### src/rtl/register_if.sv
// ---------------------------------------------------------------------------
// register_if
//   Write/read bundle for one datapath register.
//
//   Load/IN form a write strobe. Load is active-high and is sampled only on
//   the rising clock edge. When Load is high at an edge, IN is captured at
//   that same edge. There is no acknowledge and no back-pressure: a write
//   presented at an edge is always taken in that cycle.
//
//   Signals
//     Load  master->slave  1      write enable
//     IN    master->slave  WIDTH  write data
//     OUT   slave->master  WIDTH  current register contents
//
//   Modports
//     master : the writer/reader (datapath control, testbench)
//     slave  : the register itself
// ---------------------------------------------------------------------------
interface register_if #(
    parameter int WIDTH = 32
);
    logic             Load;
    logic [WIDTH-1:0] IN;
    logic [WIDTH-1:0] OUT;

    modport master (
        output Load,
        output IN,
        input  OUT
    );

    modport slave (
        input  Load,
        input  IN,
        output OUT
    );
endinterface

### src/rtl/register.sv
// ---------------------------------------------------------------------------
// register
//   Load-enabled data register for the CPU datapath. Sixteen of these share
//   one IN bus, each with its own Load bit, to form the register file; OUT
//   feeds the register-file read multiplexers directly.
//
//   Parameters
//     WIDTH        data width in bits (must match the bus interface WIDTH)
//     RESET_VALUE  value OUT takes while Reset is low
//
//   Ports
//     Clk    input   clock, all captures on the rising edge
//     Reset  input   asynchronous, active-low reset
//     bus    slave   Load / IN / OUT bundle (see register_if)
//
//   OUT comes straight from the flops: there is no combinational path from
//   IN or Load, so OUT only moves at a rising Clk edge or on Reset falling.
//   Reset is in the sensitivity list, so it overrides any edge that lands in
//   the same instant.
// ---------------------------------------------------------------------------
module register #(
    parameter int               WIDTH       = 32,
    parameter logic [WIDTH-1:0] RESET_VALUE = '0
) (
    input  logic        Clk,
    input  logic        Reset,
    register_if.slave   bus
);

    always_ff @(posedge Clk or negedge Reset) begin
        if (!Reset) begin
            bus.OUT <= RESET_VALUE;
        end else if (bus.Load) begin
            bus.OUT <= bus.IN;
        end
    end

endmodule

### src/flat_wrapper.sv
// flat-port wrapper written by rule: the top's interface ports become plain ports
module register_flat 
#(
    parameter int               WIDTH       = 32,
    parameter logic [WIDTH-1:0] RESET_VALUE = '0
)
  (Clk, Reset, bus_Load, bus_IN, bus_OUT);
  register_if #(.WIDTH(WIDTH)) bus_i ();
  input  logic Clk;
  input  logic Reset;
  input wire logic [$bits(bus_i.Load)-1:0] bus_Load;
  input wire logic [$bits(bus_i.IN)-1:0] bus_IN;
  output wire logic [$bits(bus_i.OUT)-1:0] bus_OUT;
  assign bus_i.Load = bus_Load;
  assign bus_i.IN = bus_IN;
  assign bus_OUT = bus_i.OUT;
  register #(.WIDTH(WIDTH), .RESET_VALUE(RESET_VALUE)) u_core (.Clk(Clk), .Reset(Reset), .bus(bus_i));
endmodule
### config.mk
export PLATFORM = ihp-sg13g2
export DESIGN_NAME = register_flat
export DESIGN_NICKNAME = d
export VERILOG_FILES = /design/src/rtl/register_if.sv /design/src/rtl/register.sv /design/src/flat_wrapper.sv
export SDC_FILE = /design/constraint.sdc
export NUM_CORES = 1
export LEC_CHECK = 0
export ABC_CLOCK_PERIOD_IN_PS = 800
export BUFFER_PORTS_ARGS = -buffer_cell sg13g2_buf_2
export CORE_MARGIN = 24
export CORE_UTILIZATION = 30
export DETAILED_ROUTE_END_ITERATION = 12
export PLACE_DENSITY = 0.65
export SYNTH_ARGS = -nofsm -noshare
export SYNTH_HDL_FRONTEND = slang
export SYNTH_SLANG_ARGS = --single-unit
### constraint.sdc
create_clock -name Clk -period 0.8 [get_ports Clk]
set_input_delay 0.16 -clock Clk [delete_from_list [all_inputs] [get_ports Clk]]
set_output_delay 0.16 -clock Clk [all_outputs]
set_load 0.1 [all_outputs]
; Word-level counts from Yosys, hierarchy flattened
; Cells that the tools add are included.
[word_totals]
reg_bits = 32

; Logic depth before layout (Yosys ltp)
; Gate-level depths: netlist of the first run.
[depth]
ltp_word = 0
ltp_mapped = 3
depth_no_buf = 1

; Worst setup path before layout of the first run
; OpenSTA, ideal clock, no wires.
[synth_timing]
path_type = register to register
start = reg, netlist name u_core.bus.OUT[29]
end = reg, netlist name u_core.bus.OUT[29]
setup_ps = 121
t_arrival_ps = 645
required_time_ps = 679
setup_slack_ps = 33
stages_incl_launch_ff = 2
period_less_slack_ps = 767
path_cell_list = dfrbpq_1 mux2_2

; Final worst setup path of the first run
[layout_timing]
start = reg, netlist name u_core.bus.OUT[4]
end = out bus_OUT[4]
[layout_rtl]
columns = item, line
row1 = "end, declared", flat_wrapper.sv:13  ; output wire logic [$bits(bus_i.OUT)-1:0] bus_OUT;
; No word-level cell between the ends.

==> qor.txt, run 1 <==
CELLS AND AREA
-------------------------------------------------------------------------------------
Total Nets Final                                                                  186
Most used cells in the layout excluding fill and tap cells               buf_4, buf_2, dfrbpq_1
Area growth from synthesis to layout                                            37.7%
Most frequent standard cell in the layout excluding fill and tap cells          buf_4
Largest register FFs                                                               32
Fin area                                                                   3210 sq um
Biggest register                                                         u_core.bus.OUT
Antenna Cells                                                                       0
Fraction of the core area covered by cells at the end of the flow               44.0%
Fraction of layout cells with a size suffix above 1                             56.4%
Top Registers                                                            u_core.bus.OUT (32)

PLACE
-------------------------------------------------------------------------------------
Number of buffers inserted by port buffering                                       66
Hpwl dp                                                                       4290 um
Worst setup timing slack at the placement stage                             0.0792 ns
Standard cell area after detailed placement                                2910 sq um
Routability congestion estimate                                                 0.566

JOB
-------------------------------------------------------------------------------------
Max-Cap Viols                                                                       0

CLOCKING
-------------------------------------------------------------------------------------
CTS tree                                                                         done
Clock buffers created by TritonCTS                                                  9
Post-CTS repair timing setup buffer count                                           0
CTS clock-pin slew for the worst setup and hold paths                         0.04 ns
Post-cts resize count                                                               7
Clock Root Buffer                                                               buf_4
Clk buf depth                                                                       2
Skew-Pair Late Insertion Delay                                                0.21 ns
Count of clock tree sinks                                                          32
Hold-fix buffer count after cts                                                     0
Clock H-tree levels                                                                 3

SETUP PATH
-------------------------------------------------------------------------------------
Worst reg-to-reg setup slack                                                  0.37 ns
Maximum cell stage delay along the critical path                              0.20 ns
Nature of the critical path endpoint                                       output pin
Slowest stage cell on the critical path                                      dfrbpq_1
Worst Path Class, Setup                                                  flop to output pin
R2r startpoint                                                           u_core.bus.OUT[25]$_DFFE_PN0P_
Count of buffering cells on the critical path with inverters included               1
Critical register-to-register path endpoint                              u_core.bus.OUT[25]$_DFFE_PN0P_
Number of cells traversed by the worst register-to-register path                    1
Data required, critical path                                                  0.64 ns
Sequence of cells on the critical path                                          buf_4
Crit path DAT                                                                 0.58 ns
Kind of launch point of the worst setup path                                     flop
Worst path top cell family by delay                                        flip-flops
Max FO, Critical Path                                                               2

DETAILED ROUTING
-------------------------------------------------------------------------------------
WL final                                                                      5050 um
Vias per inst                                                                    5.19
Detailed-routing iteration count for the pre-antenna-repair pass                    4
Vias post-DR                                                                      773
DRT iter0 DRCs                                                                     18
Routed WL per cell                                                            33.9 um
Remaining number of nets flagged by the antenna check after routing                 0
DRC viols                                                                           0

FLOORPLAN
-------------------------------------------------------------------------------------
Core area                                                                  7300 sq um
Overall die width                                                              136 um
Number of well taps                                                                 0
Initial Util                                                                    31.9%
Die area                                                                  18500 sq um
IO Count                                                                           67
Die Y                                                                          136 um
Number of rows in the core area                                                    22

TIMING
-------------------------------------------------------------------------------------
Final worst path period need                                                 0.745 ns
Max-fanout violation count                                                          0
Unrepaired setup endpoints after global routing                                 false
Setup clock skew after layout                                                    0 ns
Fraction of the cycle the final worst path needs                                93.1%
Final count of pins violating max slew                                              0
Least setup slack across all paths after layout                             0.0551 ns
Total Neg Setup Slack                                                            0 ns
Worst-margin pin slew                                                        0.206 ns
Total count of hold-check failures in the final report                              0
Achievable clock frequency                                                   1340 MHz
Number of setup violations in the final report                                      0
Worst relative slew slack                                                       91.8%

LOGIC SYNTHESIS
-------------------------------------------------------------------------------------
Post-synthesis cell area                                                   2330 sq um
Post-Synthesis Cells                                                               68
Sequential cell area fraction in the yosys report                               67.2%
Flip-flop and latch count after synthesis                                          32
Post-synthesis cell type count                                                      4
Avg Cell Area, Syn                                                         34.3 sq um
Net Count, Synth                                                                  103
Yosys warns                                                                         1

WORST HOLD PATH
-------------------------------------------------------------------------------------
Type of the worst min-delay path                                         input pin to flop
Hold path endpoint                                                       u_core.bus.OUT[20]$_DFFE_PN0P_
Hold wc startpoint                                                         bus_IN[20]
Cells on Worst Hold Path                                                            2

PWR
-------------------------------------------------------------------------------------
Post-layout total power                                                     0.00410 W
Worst vdd rail ir drop                                                        7.90 mV
Power density over the cells                                             1280 nW/um^2
LEAKAGE                                                                        284 nW

GLOBAL ROUTING
-------------------------------------------------------------------------------------
Wire length of the first global-routing pass                                  7000 um
Grt ovf                                                                             0
Pin count of the biggest net entering global routing                                9
Initial antenna violation count                                                     0
Number of global-route vias before repair                                         908
Aggregate global-route resource usage                                           3.76%

STATUS
-------------------------------------------------------------------------------------
Outcome                                                                  finished, final reports clean

layer usage:
metal / up-vias / wire length, um / GRT usage, %
Metal1: 432 / - / -
Metal2: 338 / 2660 / 9.12
Metal3: 3 / 2360 / 6.24
Metal4: 0 / 28 / 0
Metal5: - / 0 / 0
cells by family after synthesis:
logic type | after synthesis | synth area share (%)
flip-flops | 32 | 67.2
multiplexers | 32 | 25.0
buffers and inverters | 4 | 7.78
where the power goes:
part	total [W]	switching (W)	internal, W
registers	0.00236	0.0000565	0.00230
clock network	0.000752	0.000342	0.000410
logic	0.000987	0.000666	0.000320
cell usage after synthesis:
library cell   n  share of area, %
mux2_1        30                23
dfrbpq_1      32                67
buf_16         4               7.8
mux2_2         2               1.7
cell type report:
| class | count | area [sq um] |
|---|---|---|
| clock buffer | 9 | 131 |
| timing repair buffer | 76 | 931 |
| multi-input combinational | 32 | 584 |
| fill | 424 | 4090 |
| sequential | 32 | 1570 |
worst max path at each step:
stage                                         startpoint                        endpoint  slack, ns  cells after the start
after global placement                          bus_Load  u_core.bus.OUT[11]$_DFFE_PN0P_       0.11                      4
after global routing       u_core.bus.OUT[6]$_DFFE_PN0P_                      bus_OUT[6]      0.009                      1
after floorplan           u_core.bus.OUT[29]$_DFFE_PN0P_  u_core.bus.OUT[29]$_DFFE_PN0P_       0.03                      1
after CTS                  u_core.bus.OUT[0]$_DFFE_PN0P_                      bus_OUT[0]   0.000007                      1
after detailed placement                        bus_Load  u_core.bus.OUT[25]$_DFFE_PN0P_       0.08                      3
final                      u_core.bus.OUT[4]$_DFFE_PN0P_                      bus_OUT[4]       0.06                      1
stage by stage:
step | std cells | hold WS (ns)
final | 149 | 0.132
after global routing | 149 | 0.114
after CTS | 149 | 0.123
after detailed placement | 140 | 0.309
after global placement | 140 | 0.308
after floorplan | 68 | 0.257
(Power assumes the default switching activity.)
==> run 2, diff against run 1 <==
--- a/config.mk
+++ b/config.mk
@@ -5,7 +5,7 @@
 export SDC_FILE = /design/constraint.sdc
 export NUM_CORES = 1
 export LEC_CHECK = 0
-export ABC_CLOCK_PERIOD_IN_PS = 800
+export ABC_CLOCK_PERIOD_IN_PS = 900
 export BUFFER_PORTS_ARGS = -buffer_cell sg13g2_buf_2
 export CORE_MARGIN = 24
 export CORE_UTILIZATION = 30
==> constraint.sdc (replaced) <==
create_clock -name Clk -period 0.9 [get_ports Clk]
set_input_delay 0.045 -clock Clk [delete_from_list [all_inputs] [get_ports Clk]]
set_output_delay 0.045 -clock Clk [all_outputs]
set_load 0.1 [all_outputs]
==> run 2 against run 1 <==
Net effect: count of clock-buffer cells in the layout unchanged; cell area down 6.2%; worst hold slack worse by 0.12 ns; critical path depth unchanged; combinational power down 18%; first-iteration DRC count up 72%; flip-flop and latch count unchanged; clock skew unchanged; clock power down 11%; core utilization down 2.7 points; via count up 1.8%; critical path type unchanged; largest cell class unchanged.
==> qor.txt, run 2 (synthesis results as in run 1) <==
SETUP PATH
-------------------------------------------------------------------------------------
Count of buffering cells on the critical path with inverters included               1
Maximum cell stage delay along the critical path                              0.23 ns
Nature of the critical path endpoint                                       output pin
Crit path DAT                                                                 0.64 ns
Slowest stage cell on the critical path                                         buf_2
Sequence of cells on the critical path                                          buf_2
Kind of launch point of the worst setup path                                     flop
Worst Path Class, Setup                                                  flop to output pin
Max FO, Critical Path                                                               2
Data required, critical path                                                  0.85 ns
Worst path top cell family by delay                                      buffers and inverters

DETAILED ROUTING
-------------------------------------------------------------------------------------
Routed WL per cell                                                            34.9 um
DRC viols                                                                           0
WL Metal4                                                                       13 um
Metal3 wirelength from detailed routing                                       2410 um
WL final                                                                      5240 um
Total routed wire length on the Metal2 layer                                  2810 um
Detailed-routing iteration count for the pre-antenna-repair pass                    3
Remaining number of nets flagged by the antenna check after routing                 0
DRT iter0 DRCs                                                                     31
Top routing layer in use                                                       Metal4
Vias post-DR                                                                      787
Vias per inst                                                                    5.25

FLOORPLAN
-------------------------------------------------------------------------------------
Core area                                                                  7300 sq um
Die area                                                                  18500 sq um
Initial Util                                                                    31.9%
Number of well taps                                                                 0
IO Count                                                                           67
Die Y                                                                          136 um
Overall die width                                                              136 um
Number of rows in the core area                                                    22

JOB
-------------------------------------------------------------------------------------
Max-Cap Viols                                                                       0

PWR
-------------------------------------------------------------------------------------
LEAKAGE                                                                        290 nW
Worst vdd rail ir drop                                                        5.82 mV
Power density over the cells                                             1180 nW/um^2
Post-layout total power                                                     0.00357 W

CLOCKING
-------------------------------------------------------------------------------------
Count of clock tree sinks                                                          32
Skew-Pair Late Insertion Delay                                                0.21 ns
Clk buf depth                                                                       2
Clock Root Buffer                                                               buf_4
Clock H-tree levels                                                                 3
CTS clock-pin slew for the worst setup and hold paths                         0.04 ns
Clock buffers created by TritonCTS                                                  9
Post-cts resize count                                                               0
Post-CTS repair timing setup buffer count                                           0
CTS tree                                                                         done

TIMING
-------------------------------------------------------------------------------------
Unrepaired setup endpoints after global routing                                 false
Max-fanout violation count                                                          0
Setup clock skew after layout                                                    0 ns
Achievable clock frequency                                                   1450 MHz
Total Neg Setup Slack                                                            0 ns
Number of setup violations in the final report                                      0
Final count of pins violating max slew                                              0
Fraction of the cycle the final worst path needs                                76.6%
Worst-margin pin slew                                                        0.228 ns
Total count of hold-check failures in the final report                              0
Worst relative slew slack                                                       90.9%
Final worst path period need                                                 0.689 ns

CELLS AND AREA
-------------------------------------------------------------------------------------
Most used cells in the layout excluding fill and tap cells               buf_2, dfrbpq_1, mux2_1
Largest register FFs                                                               32
Biggest register                                                         u_core.bus.OUT
Fraction of layout cells with a size suffix above 1                             54.7%
Top Registers                                                            u_core.bus.OUT (32)
Area growth from synthesis to layout                                            29.2%
Fin area                                                                   3010 sq um
Most frequent standard cell in the layout excluding fill and tap cells          buf_2
Antenna Cells                                                                       0
Total Nets Final                                                                  187

STATUS
-------------------------------------------------------------------------------------
Outcome                                                                  finished, final reports clean

PLACE
-------------------------------------------------------------------------------------
Hpwl dp                                                                       4420 um
Number of buffers inserted by port buffering                                       66
Standard cell area after detailed placement                                2850 sq um
Routability congestion estimate                                                 0.565

GLOBAL ROUTING
-------------------------------------------------------------------------------------
Number of global-route vias before repair                                         928
Pin count of the biggest net entering global routing                                9
Wire length of the first global-routing pass                                  7160 um
Grt ovf                                                                             0
Initial antenna violation count                                                     0
Aggregate global-route resource usage                                           3.86%

WORST HOLD PATH
-------------------------------------------------------------------------------------
Type of the worst min-delay path                                         input pin to asynchronous set/reset pin

run 2: cell count changes in the layout (fill, tap and decap cells not counted), sizes merged:
cell         before  now
buf              85   84
dlygate4sd3       0    2
run 2: routing by layer:
layer | up-vias | global-route usage, %
Metal1 | 432 | -
Metal4 | 0 | 0
Metal5 | - | 0
Metal3 | 4 | 6.36
Metal2 | 351 | 9.45
run 2: path summary, 6_finish.rpt:
kind / from / endpoint / slack (ns) / cells after the start
max: u_core.bus.OUT[26]$_DFFE_PN0P_ / bus_OUT[26] / 0.21 / 1
min: Reset / u_core.bus.OUT[12]$_DFFE_PN0P_ / 0.02 / 1
max reg2reg: u_core.bus.OUT[26]$_DFFE_PN0P_ / u_core.bus.OUT[26]$_DFFE_PN0P_ / 0.46 / 1
min reg2reg: u_core.bus.OUT[25]$_DFFE_PN0P_ / u_core.bus.OUT[25]$_DFFE_PN0P_ / 0.32 / 1
max in group asynchronous: Reset / u_core.bus.OUT[21]$_DFFE_PN0P_ / 0.56 / 3
min in group Clk: bus_IN[5] / u_core.bus.OUT[5]$_DFFE_PN0P_ / 0.02 / 2
run 2: power breakdown:
part | total (W) | switching, W | internal (W)
registers | 0.00209 | 0.0000455 | 0.00205
logic | 0.000806 | 0.000593 | 0.000213
clock network | 0.000672 | 0.000307 | 0.000364
total | 0.00357 | 0.000945 | 0.00262
run 2: area by class of cell:
type,count,area (sq um)
Timing Repair Buffer,77,731
Fill cell,440,4290
Multi-Input combinational cell,32,584
Sequential cell,32,1570
Clock buffer,9,131
run 2: what timing repair did:
item,in CTS,in global routing
endpoints found under the setup margin,0,0
hold endpoints to repair,0,2
hold buffers,0,2
run 2: through the flow:
| step | hold WS, ns | worst slack (ns) | util [%] | std cells |
|---|---|---|---|---|
| finish | 0.0169 | 0.211 | 41.3 | 150 |
| global route | 0.000563 | 0.168 | 41.3 | 150 |
| CTS | 0.00889 | 0.204 | 40.8 | 148 |
| detailed placement | 0.234 | 0.179 | 39.0 | 139 |
| global placement | 0.233 | 0.227 | 39.0 | 139 |
| floorplan | 0.142 | 0.133 | - | 68 |
==> run 3, diff against run 2 <==
--- a/config.mk
+++ b/config.mk
@@ -5,12 +5,13 @@
 export SDC_FILE = /design/constraint.sdc
 export NUM_CORES = 1
 export LEC_CHECK = 0
-export ABC_CLOCK_PERIOD_IN_PS = 900
+export ABC_AREA = 1
+export ABC_CLOCK_PERIOD_IN_PS = 800
 export BUFFER_PORTS_ARGS = -buffer_cell sg13g2_buf_2
 export CORE_MARGIN = 24
 export CORE_UTILIZATION = 30
 export DETAILED_ROUTE_END_ITERATION = 12
-export PLACE_DENSITY = 0.65
+export PLACE_DENSITY = 0.63
 export SYNTH_ARGS = -nofsm -noshare
 export SYNTH_HDL_FRONTEND = slang
 export SYNTH_SLANG_ARGS = --single-unit
==> constraint.sdc (replaced) <==
create_clock -name Clk -period 0.8 [get_ports Clk]
set_input_delay 0.04 -clock Clk [delete_from_list [all_inputs] [get_ports Clk]]
set_output_delay 0.04 -clock Clk [all_outputs]
set_load 0.1 [all_outputs]
==> run 3 against run 2 <==
Net effect: synthesized cell count is 100% higher; wire length is 23% higher; count of clock-buffer cells in the layout stayed put; global-route usage is 0.58 points higher; via count is 51% higher; clock power is 16% higher; combinational power is 19% higher; synthesized area is 19% higher; power is 15% higher; critical endpoint is now bus_OUT[27].
==> qor.txt, run 3 <==
LOGIC SYNTHESIS
-------------------------------------------------------------------------------------
Sequential cell area fraction in the yosys report                               56.6%
Avg Cell Area, Syn                                                         20.4 sq um
Dominant cell by count in the synthesized netlist                             nand2_2
Ranking of synthesized cells by instance count                           nand2_2, nand2_1, dfrbpq_1, buf_16, buf_8
Post-Synthesis Cells                                                              136
Post-synthesis cell type count                                                      6
Share of Yosys cell area claimed by the top area cell type                      56.6%
Main flop type after synthesis                                               dfrbpq_1
Post-synthesis cell area                                                   2770 sq um
Flip-flop and latch count after synthesis                                          32
Top post-synthesis cells by area                                         dfrbpq_1, nand2_2, nand2_1, buf_16, buf_8
Net Count, Synth                                                                  171
Cell taking the most area after synthesis                                    dfrbpq_1
Yosys warns                                                                         1

WORST HOLD PATH
-------------------------------------------------------------------------------------
Type of the worst min-delay path                                         input pin to asynchronous set/reset pin

SETUP PATH
-------------------------------------------------------------------------------------
Critical register-to-register path endpoint                              u_core.bus.OUT[21]$_DFFE_PN0P_
Number of cells traversed by the worst register-to-register path                    2
Crit path DAT                                                                 0.67 ns
Count of buffering cells on the critical path with inverters included               1
Worst path top cell family by delay                                      buffers and inverters
Sequence of cells on the critical path                                          buf_2
Nature of the critical path endpoint                                       output pin
R2r startpoint                                                           u_core.bus.OUT[21]$_DFFE_PN0P_
Maximum cell stage delay along the critical path                              0.24 ns
Kind of launch point of the worst setup path                                     flop
Worst Path Class, Setup                                                  flop to output pin
Data required, critical path                                                  0.76 ns
Max FO, Critical Path                                                               2
Slowest stage cell on the critical path                                         buf_2
Worst reg-to-reg setup slack                                                  0.38 ns

CLOCKING
-------------------------------------------------------------------------------------
Clock Root Buffer                                                               buf_4
Skew-Pair Late Insertion Delay                                                0.22 ns
Clk buf depth                                                                       2
Clock H-tree levels                                                                 3
Clock buffers created by TritonCTS                                                  9
Count of clock tree sinks                                                          32
CTS tree                                                                         done
CTS clock-pin slew for the worst setup and hold paths                         0.04 ns

CELLS AND AREA
-------------------------------------------------------------------------------------
Total Nets Final                                                                  291
Top Registers                                                            u_core.bus.OUT (32)
Biggest register                                                         u_core.bus.OUT
Most frequent standard cell in the layout excluding fill and tap cells          buf_2
Largest register FFs                                                               32
Area growth from synthesis to layout                                            41.9%
Most used cells in the layout excluding fill and tap cells               buf_2, nand2_2, nand2_1
Antenna Cells                                                                       0
Fraction of layout cells with a size suffix above 1                             55.5%
Fin area                                                                   3930 sq um

PLACE
-------------------------------------------------------------------------------------
Standard cell area after detailed placement                                3270 sq um
Hpwl dp                                                                       4900 um
Number of buffers inserted by port buffering                                       66
Routability congestion estimate                                                 0.521
Worst setup timing slack at the placement stage                              0.121 ns

GLOBAL ROUTING
-------------------------------------------------------------------------------------
Initial antenna violation count                                                     0
Grt ovf                                                                             0
Wire length of the first global-routing pass                                  9920 um
Pin count of the biggest net entering global routing                                9
Aggregate global-route resource usage                                           4.45%
Number of global-route vias before repair                                        1401

TIMING
-------------------------------------------------------------------------------------
Number of setup violations in the final report                                      0
Max-fanout violation count                                                          0
Setup clock skew after layout                                                    0 ns
Unrepaired setup endpoints after global routing                                 false
Worst-margin pin slew                                                        0.230 ns
Achievable clock frequency                                                   1410 MHz
Fraction of the cycle the final worst path needs                                88.4%
Final count of pins violating max slew                                              0
Worst relative slew slack                                                       90.8%
Total count of hold-check failures in the final report                              0
Least setup slack across all paths after layout                             0.0927 ns
Total Neg Setup Slack                                                            0 ns
Final worst path period need                                                 0.707 ns

DETAILED ROUTING
-------------------------------------------------------------------------------------
WL final                                                                      6440 um
Vias post-DR                                                                     1187
Remaining number of nets flagged by the antenna check after routing                 0
Total routed wire length on the Metal2 layer                                  4100 um
WL Metal4                                                                        1 um
Detailed-routing iteration count for the pre-antenna-repair pass                    3
Vias per inst                                                                    4.67
DRC viols                                                                           0
Routed WL per cell                                                            25.4 um
DRT iter0 DRCs                                                                     46
Metal3 wirelength from detailed routing                                       2340 um

PWR
-------------------------------------------------------------------------------------
Post-layout total power                                                     0.00409 W
LEAKAGE                                                                        330 nW
Worst vdd rail ir drop                                                        9.68 mV
Power density over the cells                                             1040 nW/um^2

FLOORPLAN
-------------------------------------------------------------------------------------
Die Y                                                                          144 um
Overall die width                                                              144 um
Initial Util                                                                    31.8%
IO Count                                                                           67
Die area                                                                  20800 sq um
Number of rows in the core area                                                    24
Core area                                                                  8710 sq um
Number of well taps                                                                 0

STATUS
-------------------------------------------------------------------------------------
Outcome                                                                  finished, final reports clean

JOB
-------------------------------------------------------------------------------------
Max-Cap Viols                                                                       0

run 3: cell count changes after synthesis:
| cell | previous run | this run |
|---|---|---|
| inv_16 | 0 | 1 |
| mux2_1 | 30 | 0 |
| buf_8 | 0 | 3 |
| nand2_1 | 0 | 36 |
| nand2_2 | 0 | 60 |
| mux2_2 | 2 | 0 |
run 3: logic make-up (layout without fill, tap and decap cells):
kind of cell	Yosys count	after routing	share of synthesized area, %
buffers and inverters	8	126	10.4
DFF	32	32	56.6
and+or+nand+nor	96	96	33.0
run 3: metrics by stage:
step	hold slack, ns	utilization (%)	instances
3_5_place_dp	0.216	37.6	213
2_1_floorplan	0.137	-	136
4_1_cts	0.0617	45.1	254
5_1_grt	0.0539	45.1	254
3_3_place_gp	0.216	37.6	213
6_report	0.0595	45.1	254
run 3: power by group:
| part | switching (W) | internal (W) |
|---|---|---|
| registers | 0.0000578 | 0.00229 |
| clock network | 0.000372 | 0.000410 |
| logic | 0.000673 | 0.000287 |
run 3: worst max path at each step:
stage	from	cells past startpoint	endpoint	slack [ns]
2_1_floorplan	u_core.bus.OUT[0]$_DFFE_PN0P_	2	u_core.bus.OUT[0]$_DFFE_PN0P_	0.09
3_3_place_gp	bus_Load	5	u_core.bus.OUT[9]$_DFFE_PN0P_	0.13
3_5_place_dp	bus_Load	5	u_core.bus.OUT[12]$_DFFE_PN0P_	0.12
4_1_cts	u_core.bus.OUT[1]$_DFFE_PN0P_	1	bus_OUT[1]	0.09
5_1_grt	u_core.bus.OUT[27]$_DFFE_PN0P_	1	bus_OUT[27]	0.04
6_report	u_core.bus.OUT[27]$_DFFE_PN0P_	1	bus_OUT[27]	0.09
run 3: what timing repair did:
| item | 4_1_cts | 5_1_grt |
|---|---|---|
| gates resized for setup | 0 | 0 |
| endpoints found under the hold margin | 32 | 0 |
| setup buffers | 0 | 0 |
| hold buffers | 32 | 0 |
run 3: layout make-up:
| type | count | area, sq um |
|---|---|---|
| Inverter | 1 | 34.5 |
| Timing Repair Buffer | 116 | 1280 |
| Clock buffer | 9 | 131 |
| Fill cell | 525 | 4780 |
| Multi-Input combinational cell | 96 | 914 |
| Sequential cell | 32 | 1570 |
run 3: layer usage:
layer | part of all wire [%] | vias to the layer above | GRT usage [%]
Metal5 | 0 | - | 0
Metal3 | 36 | 2 | 5.80
Metal4 | 0.016 | 0 | 0
Metal1 | - | 678 | -
Metal2 | 64 | 507 | 12.8
